`src/rtl/serdes_frame_link_if.sv`:
```
// Purpose: bundles the user-side handshake and the serial line pins of serdes_frame_link.
// Signals:
//   tx_data/tx_valid/tx_ready       word handshake into the transmitter
//   dataout/datain                  serial line out / in, idle high
//   rx_data/rx_valid                last good received word, 1-cycle update pulse
//   rx_parity_err/rx_frame_err      1-cycle error pulses
//   err_count/err_clear             saturating bad-frame counter and its synchronous clear
// Modports: slave = link endpoint, master = user logic / line driver.
interface serdes_frame_link_if #(
  parameter int unsigned DATA_W    = 4,
  parameter int unsigned ERR_CNT_W = 4
);
  logic [DATA_W-1:0]    tx_data;
  logic                 tx_valid;
  logic                 tx_ready;
  logic                 dataout;
  logic                 datain;
  logic [DATA_W-1:0]    rx_data;
  logic                 rx_valid;
  logic                 rx_parity_err;
  logic                 rx_frame_err;
  logic [ERR_CNT_W-1:0] err_count;
  logic                 err_clear;

  modport slave (
    input  tx_data, tx_valid, datain, err_clear,
    output tx_ready, dataout, rx_data, rx_valid, rx_parity_err, rx_frame_err, err_count
  );

  modport master (
    output tx_data, tx_valid, datain, err_clear,
    input  tx_ready, dataout, rx_data, rx_valid, rx_parity_err, rx_frame_err, err_count
  );
endinterface

```
`src/rtl/serdes_frame_link.sv`:
```
// Purpose: single-wire serial link endpoint. TX frames and serialises a word
// (start 0, payload LSB first, optional even parity, stop 1); RX synchronises the
// line, deframes, checks parity/stop and counts bad frames. One bit per clkin cycle.
// Ports:
//   clkin  clock, all logic on rising edge
//   rstin  asynchronous active-high reset
//   link   serdes_frame_link_if.slave: tx handshake, serial pins, rx word/pulses, error counter
module serdes_frame_link #(
  parameter int unsigned DATA_W    = 4,
  parameter int unsigned PARITY_EN = 1,
  parameter int unsigned ERR_CNT_W = 4
) (
  input logic                 clkin,
  input logic                 rstin,
  serdes_frame_link_if.slave  link
);

  localparam int unsigned CNT_W = (DATA_W > 1) ? $clog2(DATA_W) : 1;
  localparam logic [CNT_W-1:0]     CNT_LAST = CNT_W'(DATA_W - 1);
  localparam logic [ERR_CNT_W-1:0] ERR_MAX  = {ERR_CNT_W{1'b1}};

  // TX state names describe the bit currently on dataout
  localparam logic [2:0] TX_IDLE   = 3'd0;
  localparam logic [2:0] TX_START  = 3'd1;
  localparam logic [2:0] TX_DATA   = 3'd2;
  localparam logic [2:0] TX_PARITY = 3'd3;
  localparam logic [2:0] TX_STOP   = 3'd4;

  // RX state names describe the bit expected on the synchronised line
  localparam logic [2:0] RX_BREAK  = 3'd0;
  localparam logic [2:0] RX_IDLE   = 3'd1;
  localparam logic [2:0] RX_DATA   = 3'd2;
  localparam logic [2:0] RX_PARITY = 3'd3;
  localparam logic [2:0] RX_STOP   = 3'd4;

  logic [2:0]        tx_state, tx_state_nxt;
  logic [CNT_W-1:0]  tx_cnt, tx_cnt_nxt;
  logic [DATA_W-1:0] tx_shift, tx_shift_nxt;
  logic              tx_par, tx_par_nxt;
  logic              dataout_q, dataout_nxt;
  logic              tx_ready_q, tx_ready_nxt;

  logic                 sync1, sync2;
  logic [2:0]           rx_state, rx_state_nxt;
  logic [CNT_W-1:0]     rx_cnt, rx_cnt_nxt;
  logic [DATA_W-1:0]    rx_shift, rx_shift_nxt;
  logic                 rx_par, rx_par_nxt;
  logic [DATA_W-1:0]    rx_data_q, rx_data_nxt;
  logic                 rx_valid_q, rx_valid_nxt;
  logic                 rx_perr_q, rx_perr_nxt;
  logic                 rx_ferr_q, rx_ferr_nxt;
  logic [ERR_CNT_W-1:0] err_count_q, err_count_nxt;
  logic                 rx_par_bad;

  // Running parity over payload and parity bit must be zero for even parity
  assign rx_par_bad = (PARITY_EN != 0) && rx_par;

  // State and output registers; line-side flops reset to the idle level
  always_ff @(posedge clkin or posedge rstin) begin
    if (rstin) begin
      tx_state    <= TX_IDLE;
      tx_cnt      <= '0;
      tx_shift    <= '0;
      tx_par      <= 1'b0;
      dataout_q   <= 1'b1;
      tx_ready_q  <= 1'b1;
      sync1       <= 1'b1;
      sync2       <= 1'b1;
      rx_state    <= RX_BREAK;
      rx_cnt      <= '0;
      rx_shift    <= '0;
      rx_par      <= 1'b0;
      rx_data_q   <= '0;
      rx_valid_q  <= 1'b0;
      rx_perr_q   <= 1'b0;
      rx_ferr_q   <= 1'b0;
      err_count_q <= '0;
    end else begin
      tx_state    <= tx_state_nxt;
      tx_cnt      <= tx_cnt_nxt;
      tx_shift    <= tx_shift_nxt;
      tx_par      <= tx_par_nxt;
      dataout_q   <= dataout_nxt;
      tx_ready_q  <= tx_ready_nxt;
      sync1       <= link.datain;
      sync2       <= sync1;
      rx_state    <= rx_state_nxt;
      rx_cnt      <= rx_cnt_nxt;
      rx_shift    <= rx_shift_nxt;
      rx_par      <= rx_par_nxt;
      rx_data_q   <= rx_data_nxt;
      rx_valid_q  <= rx_valid_nxt;
      rx_perr_q   <= rx_perr_nxt;
      rx_ferr_q   <= rx_ferr_nxt;
      err_count_q <= err_count_nxt;
    end
  end

  // TX next state: word and its parity are latched at accept, so later tx_data changes are ignored
  always_comb begin
    tx_state_nxt = tx_state;
    tx_cnt_nxt   = tx_cnt;
    tx_shift_nxt = tx_shift;
    tx_par_nxt   = tx_par;
    dataout_nxt  = 1'b1;
    tx_ready_nxt = 1'b0;
    case (tx_state)
      TX_IDLE: begin
        tx_ready_nxt = 1'b1;
        if (link.tx_valid && tx_ready_q) begin
          tx_shift_nxt = link.tx_data;
          tx_par_nxt   = ^link.tx_data;
          tx_state_nxt = TX_START;
          dataout_nxt  = 1'b0;
          tx_ready_nxt = 1'b0;
        end
      end
      TX_START: begin
        tx_state_nxt = TX_DATA;
        tx_cnt_nxt   = '0;
        dataout_nxt  = tx_shift[0];
        tx_shift_nxt = tx_shift >> 1;
      end
      TX_DATA: begin
        if (tx_cnt == CNT_LAST) begin
          if (PARITY_EN != 0) begin
            tx_state_nxt = TX_PARITY;
            dataout_nxt  = tx_par;
          end else begin
            tx_state_nxt = TX_STOP;
          end
        end else begin
          tx_cnt_nxt   = tx_cnt + CNT_W'(1);
          dataout_nxt  = tx_shift[0];
          tx_shift_nxt = tx_shift >> 1;
        end
      end
      TX_PARITY: begin
        tx_state_nxt = TX_STOP;
      end
      TX_STOP: begin
        tx_state_nxt = TX_IDLE;
        tx_ready_nxt = 1'b1;
      end
      default: begin
        tx_state_nxt = TX_IDLE;
        tx_ready_nxt = 1'b1;
      end
    endcase
  end

  // RX next state: BREAK holds off start detection until the line has returned high
  always_comb begin
    rx_state_nxt  = rx_state;
    rx_cnt_nxt    = rx_cnt;
    rx_shift_nxt  = rx_shift;
    rx_par_nxt    = rx_par;
    rx_data_nxt   = rx_data_q;
    rx_valid_nxt  = 1'b0;
    rx_perr_nxt   = 1'b0;
    rx_ferr_nxt   = 1'b0;
    err_count_nxt = err_count_q;
    case (rx_state)
      RX_BREAK: begin
        if (sync2) rx_state_nxt = RX_IDLE;
      end
      RX_IDLE: begin
        if (!sync2) begin
          rx_state_nxt = RX_DATA;
          rx_cnt_nxt   = '0;
          rx_par_nxt   = 1'b0;
        end
      end
      RX_DATA: begin
        rx_shift_nxt = (rx_shift >> 1) | (DATA_W'(sync2) << (DATA_W - 1));
        rx_par_nxt   = rx_par ^ sync2;
        if (rx_cnt == CNT_LAST) begin
          rx_state_nxt = (PARITY_EN != 0) ? RX_PARITY : RX_STOP;
        end else begin
          rx_cnt_nxt = rx_cnt + CNT_W'(1);
        end
      end
      RX_PARITY: begin
        rx_par_nxt   = rx_par ^ sync2;
        rx_state_nxt = RX_STOP;
      end
      RX_STOP: begin
        rx_perr_nxt = rx_par_bad;
        if (sync2) begin
          rx_state_nxt = RX_IDLE;
          if (!rx_par_bad) begin
            rx_data_nxt  = rx_shift;
            rx_valid_nxt = 1'b1;
          end
        end else begin
          rx_ferr_nxt  = 1'b1;
          rx_state_nxt = RX_BREAK;
        end
        // One increment per bad frame, even when both flags fire
        if ((rx_par_bad || !sync2) && (err_count_q != ERR_MAX)) begin
          err_count_nxt = err_count_q + ERR_CNT_W'(1);
        end
      end
      default: begin
        rx_state_nxt = RX_BREAK;
      end
    endcase
    // Clear takes priority over a coincident increment
    if (link.err_clear) err_count_nxt = '0;
  end

  assign link.dataout       = dataout_q;
  assign link.tx_ready      = tx_ready_q;
  assign link.rx_data       = rx_data_q;
  assign link.rx_valid      = rx_valid_q;
  assign link.rx_parity_err = rx_perr_q;
  assign link.rx_frame_err  = rx_ferr_q;
  assign link.err_count     = err_count_q;

endmodule
```
`src/flat_wrapper.sv`:
```
// flat-port wrapper written by rule: the top's interface ports become plain ports
module serdes_frame_link_flat 
#(
  parameter int unsigned DATA_W    = 4,
  parameter int unsigned PARITY_EN = 1,
  parameter int unsigned ERR_CNT_W = 4
)
  (clkin, rstin, link_tx_data, link_tx_valid, link_datain, link_err_clear, link_tx_ready, link_dataout, link_rx_data, link_rx_valid, link_rx_parity_err, link_rx_frame_err, link_err_count);
  serdes_frame_link_if #(.DATA_W(DATA_W), .ERR_CNT_W(ERR_CNT_W)) link_i ();
  input logic clkin;
  input logic rstin;
  input wire logic [$bits(link_i.tx_data)-1:0] link_tx_data;
  input wire logic [$bits(link_i.tx_valid)-1:0] link_tx_valid;
  input wire logic [$bits(link_i.datain)-1:0] link_datain;
  input wire logic [$bits(link_i.err_clear)-1:0] link_err_clear;
  output wire logic [$bits(link_i.tx_ready)-1:0] link_tx_ready;
  output wire logic [$bits(link_i.dataout)-1:0] link_dataout;
  output wire logic [$bits(link_i.rx_data)-1:0] link_rx_data;
  output wire logic [$bits(link_i.rx_valid)-1:0] link_rx_valid;
  output wire logic [$bits(link_i.rx_parity_err)-1:0] link_rx_parity_err;
  output wire logic [$bits(link_i.rx_frame_err)-1:0] link_rx_frame_err;
  output wire logic [$bits(link_i.err_count)-1:0] link_err_count;
  assign link_i.tx_data = link_tx_data;
  assign link_i.tx_valid = link_tx_valid;
  assign link_i.datain = link_datain;
  assign link_i.err_clear = link_err_clear;
  assign link_tx_ready = link_i.tx_ready;
  assign link_dataout = link_i.dataout;
  assign link_rx_data = link_i.rx_data;
  assign link_rx_valid = link_i.rx_valid;
  assign link_rx_parity_err = link_i.rx_parity_err;
  assign link_rx_frame_err = link_i.rx_frame_err;
  assign link_err_count = link_i.err_count;
  serdes_frame_link #(.DATA_W(DATA_W), .PARITY_EN(PARITY_EN), .ERR_CNT_W(ERR_CNT_W)) u_core (.clkin(clkin), .rstin(rstin), .link(link_i));
endmodule
```
`config.mk`:
```
export PLATFORM = asap7
export DESIGN_NAME = serdes_frame_link_flat
export DESIGN_NICKNAME = d
export VERILOG_FILES = /design/src/rtl/serdes_frame_link_if.sv /design/src/rtl/serdes_frame_link.sv /design/src/flat_wrapper.sv
export SDC_FILE = /design/constraint.sdc
export NUM_CORES = 1
export LEC_CHECK = 0
export BUFFER_PORTS_ARGS = -buffer_cell BUFx2_ASAP7_75t_R
export CAP_MARGIN = 10
export CELL_PAD_IN_SITES_DETAIL_PLACEMENT = 2
export CELL_PAD_IN_SITES_GLOBAL_PLACEMENT = 2
export CORE_MARGIN = 0.75
export CORE_UTILIZATION = 40
export CORNER = TC
export DETAILED_ROUTE_END_ITERATION = 8
export GPL_ROUTABILITY_DRIVEN = 0
export PLACE_DENSITY = 0.78
export SYNTH_ARGS = -nofsm -noshare
export SYNTH_HDL_FRONTEND = slang
export SYNTH_SLANG_ARGS = --single-unit
```
`constraint.sdc`:
```
# times in ps, capacitances in fF
create_clock -name clkin -period 260 [get_ports clkin]
set_input_delay 39 -clock clkin [delete_from_list [all_inputs] [get_ports clkin]]
set_output_delay 39 -clock clkin [all_outputs]
set_load 3 [all_outputs]
```
==> results of run 1 <==
where the power goes:
part,switching [mW],internal (mW)
combinational,0.171,0.154
clock,0.0547,0.0500
sequential,0.0598,0.224
total,0.285,0.428
final cells by class:
type | instances | area, um^2
flip-flops and latches | 35 | 13.27
repair buffers | 32 | 2.449
fillers | 436 | 31.68
multi-input cells | 91 | 10.35
inverters | 35 | 1.633
tie cells | 35 | 1.531
clock inverters | 1 | 0.07290
well taps | 58 | 1.691
clock buffers | 7 | 0.7436
worst max-delay path: stages, from the launching register on:
cell         delay, ps
DFFASRHQNx1        103
NAND2x2             30
AO211x2             36
OR4x1               26
OA211x2             27
stage by stage:
step / worst slack (ps) / utilization, % / hold slack, ps / cells / total power [mW]
finish: 18.72 / 50.05 / 7.370 / 294 / 0.7133
global route: 11.33 / 50.05 / 4.854 / 294 / 0.7434
CTS: 19.32 / 50.05 / 6.856 / 294 / 0.7181
detailed placement: 19.64 / 48.41 / 44.46 / 283 / 0.6137
global placement: 21.26 / 48.41 / 44.48 / 283 / 0.6051
floorplan: 20.23 / - / 28.62 / 205 / 0.5748
layer usage:
metal,vias to the layer above,part of all wire (%)
M7,-,0
M6,0,0
M5,0,2.1
M4,15,6.2
M3,66,51
M2,950,41
M1,655,-
synth_stat cells:
| library cell | instances | area (um^2) |
|---|---|---|
| INVx2 | 3 | 0.1750 |
| INVx1 | 30 | 1.312 |
| AOI21x1 | 8 | 0.9331 |
| OR4x1 | 2 | 0.2041 |
| OA211x2 | 3 | 0.3499 |
| OA33x2 | 1 | 0.1458 |
| BUFx12f | 1 | 0.2624 |
| BUFx3 | 3 | 0.2624 |
| OR2x2 | 3 | 0.2624 |
| OA21x2 | 9 | 0.9185 |
| XNOR2x2 | 3 | 0.4811 |
| DFFASRHQNx1 | 35 | 13.27 |
| OA31x2 | 3 | 0.6561 |
| XOR2x2 | 1 | 0.1604 |
| AND5x2 | 1 | 0.2916 |
| INVx3 | 2 | 0.1458 |
| NAND2x2 | 2 | 0.2916 |
| NOR3x1 | 2 | 0.3208 |
| BUFx6f | 2 | 0.2916 |
| AND5x1 | 3 | 0.3499 |
| AO21x1 | 9 | 0.7873 |
| AO211x2 | 1 | 0.2333 |
| NOR2x1 | 3 | 0.2624 |
| NAND2x1 | 8 | 0.6998 |
| AND4x2 | 1 | 0.1166 |
| OR3x1 | 4 | 0.3499 |
| AO221x1 | 1 | 0.1458 |
| OR4x2 | 1 | 0.1166 |
| TIEHIx1 | 1 | 0.04374 |
| AND3x1 | 9 | 0.7873 |
| OAI21x1 | 5 | 0.5832 |
| AOI221x1 | 1 | 0.2041 |
| OAI22x1 | 1 | 0.1458 |
| BUFx2 | 3 | 0.2187 |
| OR5x1 | 1 | 0.1166 |
| AND2x2 | 5 | 0.4374 |
state kept, by name (all words and copies together) (netlist names), 2 cells and up:
| name | flops |
|---|---|
| u_core.link.err_count | 4 |
| u_core.link.rx_data | 4 |
| u_core.rx_cnt | 2 |
| u_core.rx_shift | 4 |
| u_core.rx_state | 3 |
| u_core.tx_cnt | 2 |
| u_core.tx_shift | 4 |
| u_core.tx_state | 3 |
path summary, 6_finish.rpt:
| kind | start | to | slack, ps | cells after the start |
|---|---|---|---|---|
| max reg2reg | u_core.rx_state[1] | u_core.link.err_count[2] | 19 | 4 |
| min | link_err_clear | u_core.link.err_count[3] | 7 | 3 |
| max in group asynchronous | rstin | u_core.rx_shift[1] | 158 | 3 |
| min in group asynchronous | rstin | u_core.link.err_count[1] | 9 | 2 |
| max | u_core.rx_state[1] | u_core.link.err_count[2] | 19 | 4 |
| min reg2reg | u_core.sync1 | u_core.sync2 | 39 | 1 |
kinds of logic after synthesis:
| family | Yosys count |
|---|---|
| AND/OR/NAND/NOR | 45 |
| buffers and inverters | 44 |
| AO/OA/AOI/OAI | 42 |
| flip-flops | 35 |
| XOR/XNOR | 4 |
| other | 1 |
==> run_results.csv, run 1 <==
group,metric,value,unit
status,status,"complete, no violations",
global_route,track_usage,6.940,%
routing,postRouteAntennaNets,0,
routing,drtPass1Iterations,2,
clock_tree,root_buffer,"BUFx2",
global_route,grt_pass1_vias,1682,
logic_synthesis,synth_cell_types,36,
global_route,grt_pass1_wl,787,um
critical_path,cp.arrival,277,ps
power,ir_worst_vdd,3.313,mV
floorplan,ios,22,
timing,tightest_slew,133.2,ps
floorplan,die_y,9.613,um
routing,avgRoutedWirePerCell,1.585,um
routing,wl_m3,236,um
logic_synthesis,synth_comb_area_leader,"compound AO/OA/AOI/OAI gates",
logic_synthesis,synth_compound_area_share,19.38,%
logic_synthesis,synth_warnings,1,
place,portBuffers,21,
routing,via_per_inst,5.735,
cells_and_area,fin_nets,244,
clock_tree,post-cts-setup-buffers,0,
clock_tree,path_clk_slew,35,ps
clock_tree,cts_tree,"built",
clock_tree,htree_levels,2,
critical_path,critPathLaunchType,"flop",
critical_path,worst-setup-path-type,"reg -> reg",
cells_and_area,area_growth,20.54,%
timing,min_period,241.3,ps
global_route,grt_use_m3,14.20,%
clock_tree,clockBufferDepth,2,
timing,finClkSkew,6.145,ps
critical_path,worst-endpoint-required,296,ps
cells_and_area,final_cell_mix,"DFFASRHQNx1, TIEHIx1, INVx1",
timing,maxSlewViolCount,0,
clock_tree,ctsHoldBuffers,3,
run,max_cap_viol_count,0,
logic_synthesis,synth-simple-area-share,17.50,%
timing,finalCritPeriodShare,92.80,%
timing,setup_viol_count_final,0,
logic_synthesis,synth_xor_area_share,2.436,%
critical_path,cp_max_fo,10,
clock_tree,cts_made_buffers,5,
timing,fmax,4.145,GHz
critical_path,end_kind,"flop",
routing,drt_wl_total,466,um
timing,tns,0,ps
floorplan,die_area,92.41,um^2
timing,max-slew-margin-rel,58.38,%
place,hpwlAfterDp,369.4,um
global_route,gr-max-usage-layer,"M2",
global_route,grt_max_degree,18,
cells_and_area,antennaDiodeCount,0,
timing,hold_viol_final,0,
power,power_density,22470,mW/mm^2
floorplan,core-area,63.42,um^2
cells_and_area,drive_gt1_share,33.47,%
logic_synthesis,synthAdderAreaFrac,0,%
place,dpl-instance-area,30.71,um^2
routing,wl_m4,29,um
cells_and_area,final_area,31.74,um^2
global_route,use_m2,15.24,%
worst_hold_path,hp-class,"in -> reg",
logic_synthesis,synth.avg_cell_area,0.1540,um^2
floorplan,die_w,9.613,um
clock_tree,cts_resized,0,
routing,wl_m2,190,um
routing,drtIter0Drc,11,
logic_synthesis,ys_ff_latch,35,
routing,drc_errors,0,
floorplan,rows,29,
clock_tree,cts.sinks,35,
clock_tree,clk_latency,53,ps
global_route,grt-ovfl-total,0,
floorplan,initial_core_util,41.52,%
logic_synthesis,ys_seq_area_share,50.39,%
timing,rsz0062_at_grt,"false",
logic_synthesis,syn_area,26.33,um^2
global_route,grtUsagem4,2.467,%
routing,vias,1686,
power,p_leak,19.81,nW
logic_synthesis,netlist_instances,171,
Note: power is estimated with default switching activity, not from simulation.
==> run 2, diff against run 1 <==
Settings changed: SETUP_SLACK_MARGIN from default to 40.0.
==> run_results.csv, run 2 (synthesis gave the netlist of run 1 again) <==
group,metric,value,unit
status,status,"complete, no violations",
floorplan,core-area,63.42,um^2
routing,avgRoutedWirePerCell,1.855,um
critical_path,crit_chain,"XOR2x2, NAND2x2, INVx3, OR5x1, OAI21x1",
timing,min_period,227.4,ps
place,hpwlAfterDp,390.9,um
floorplan,initial_core_util,41.52,%
timing,setup_viol_count_final,0,
critical_path,end_kind,"flop",
global_route,use_m2,16.55,%
routing,drt_wl_total,590,um
critical_path,r2r_cells,5,
cells_and_area,utilization,54.11,%
clock_tree,cts_tree,"built",
timing,tightest_slew,111.1,ps
global_route,grt_pass1_vias,1843,
routing,postRouteAntennaNets,0,
global_route,grt_use_m3,16.70,%
timing,tns,0,ps
clock_tree,clk_latency,52,ps
run,max_cap_viol_count,0,
clock_tree,path_clk_slew,32,ps
place,portBuffers,21,
power,finalPower,0.7857,mW
timing,rsz0062_at_grt,"true",
global_route,grtUsagem4,2.284,%
clock_tree,cts.sinks,35,
routing,via_per_inst,6.013,
clock_tree,root_buffer,"BUFx2",
critical_path,cp_max_fo,4,
critical_path,cp.arrival,260,ps
routing,drtPass1Iterations,2,
floorplan,die_w,9.613,um
global_route,grt_max_degree,13,
cells_and_area,fin_nets,268,
worst_hold_path,hp-class,"in -> async",
power,power_density,22890,mW/mm^2
critical_path,worst-endpoint-required,293,ps
timing,finClkSkew,4.587,ps
cells_and_area,antennaDiodeCount,0,
clock_tree,htree_levels,2,
timing,hold_viol_final,0,
critical_path,critPathSlowestCell,"DFFASRHQNx1",
routing,vias,1912,
floorplan,rows,29,
critical_path,cpPeakStageDelay,82,ps
global_route,grt_pass1_wl,881,um
floorplan,ios,22,
floorplan,die_y,9.613,um
floorplan,die_area,92.41,um^2
timing,maxSlewViolCount,0,
cells_and_area,final_cell_mix,"DFFASRHQNx1, TIEHIx1, BUFx2, BUFx3, INVx1",
critical_path,critPathLaunchType,"flop",
timing,fmax,4.397,GHz
power,p_leak,23.86,nW
cells_and_area,drive_gt1_share,42.31,%
clock_tree,clockBufferDepth,2,
place,dpl_worst_slack,18.68,ps
global_route,track_usage,7.821,%
timing,finalCritPeriodShare,87.48,%
critical_path,worst-setup-path-type,"reg -> reg",
global_route,gr-max-usage-layer,"M3",
routing,drc_errors,0,
routing,drtIter0Drc,29,
power,ir_worst_vdd,3.798,mV
timing,finalWorstSetupSlack,32.56,ps
cells_and_area,area_growth,30.35,%
global_route,grt-ovfl-total,0,
clock_tree,cts_made_buffers,5,
timing,max-slew-margin-rel,65.29,%
run 2: cell types whose count changed in the layout (fill, tap and decap cells not counted), moves of 2 or more:
cell / change
BUFx6f: +3
INVx1: -3
INVx2: +2
BUFx3: +22
run 2: area by class of cell:
class / instances / area, um^2
Tap cell: 58 / 1.691
Clock buffer: 8 / 0.7144
Sequential cell: 35 / 13.27
Inverter: 35 / 1.691
Multi-Input combinational cell: 91 / 10.69
Tie cell: 35 / 1.531
Timing Repair Buffer: 56 / 4.739
Fill cell: 426 / 29.10
run 2: critical path: cells and delay by family, from the launching register on:
kind	cells	cell delay, ps
compound gates	1	10
xor+xnor	1	42
buf+inv	1	8
flops	1	82
simple gates	2	65
run 2: worst paths after layout:
check	start	end	slack (ps)
min	rstin	u_core.tx_shift[1]	4
max in group asynchronous	rstin	u_core.link.rx_data[1]	175
max reg2reg	u_core.tx_state[1]	u_core.tx_shift[3]	33
max	u_core.tx_state[1]	u_core.tx_shift[3]	33
min reg2reg	u_core.sync1	u_core.sync2	46
min in group clkin	link_err_clear	u_core.link.err_count[3]	11
run 2: power by group:
| part | switching, mW | internal, mW |
|---|---|---|
| Sequential | 0.0507 | 0.224 |
| Clock | 0.0508 | 0.0430 |
| Combinational | 0.208 | 0.209 |
| Total | 0.310 | 0.476 |
run 2: what timing repair did:
| item | in CTS | in global routing |
|---|---|---|
| setup endpoints to repair | 9 | 16 |
| pin swaps | 3 | 10 |
| setup buffers | 8 | 14 |
| hold buffers | 3 | 0 |
| resized for setup | 5 | 7 |
| endpoints found under the hold margin | 2 | 0 |
run 2: per-layer routing:
layer	vias up	wire [um]
M7	-	0
M6	0	0
M5	0	11
M4	16	31
M3	80	317
M2	1113	229
M1	703	-
run 2: per-stage QoR:
stage	cell area, um^2	hold WS (ps)	std cells
after floorplan	27.91	28.62	205
after global routing	34.32	1.988	318
after detailed placement	30.90	44.96	285
final	34.32	4.161	318
after CTS	32.78	3.445	304
after global placement	30.90	44.52	285
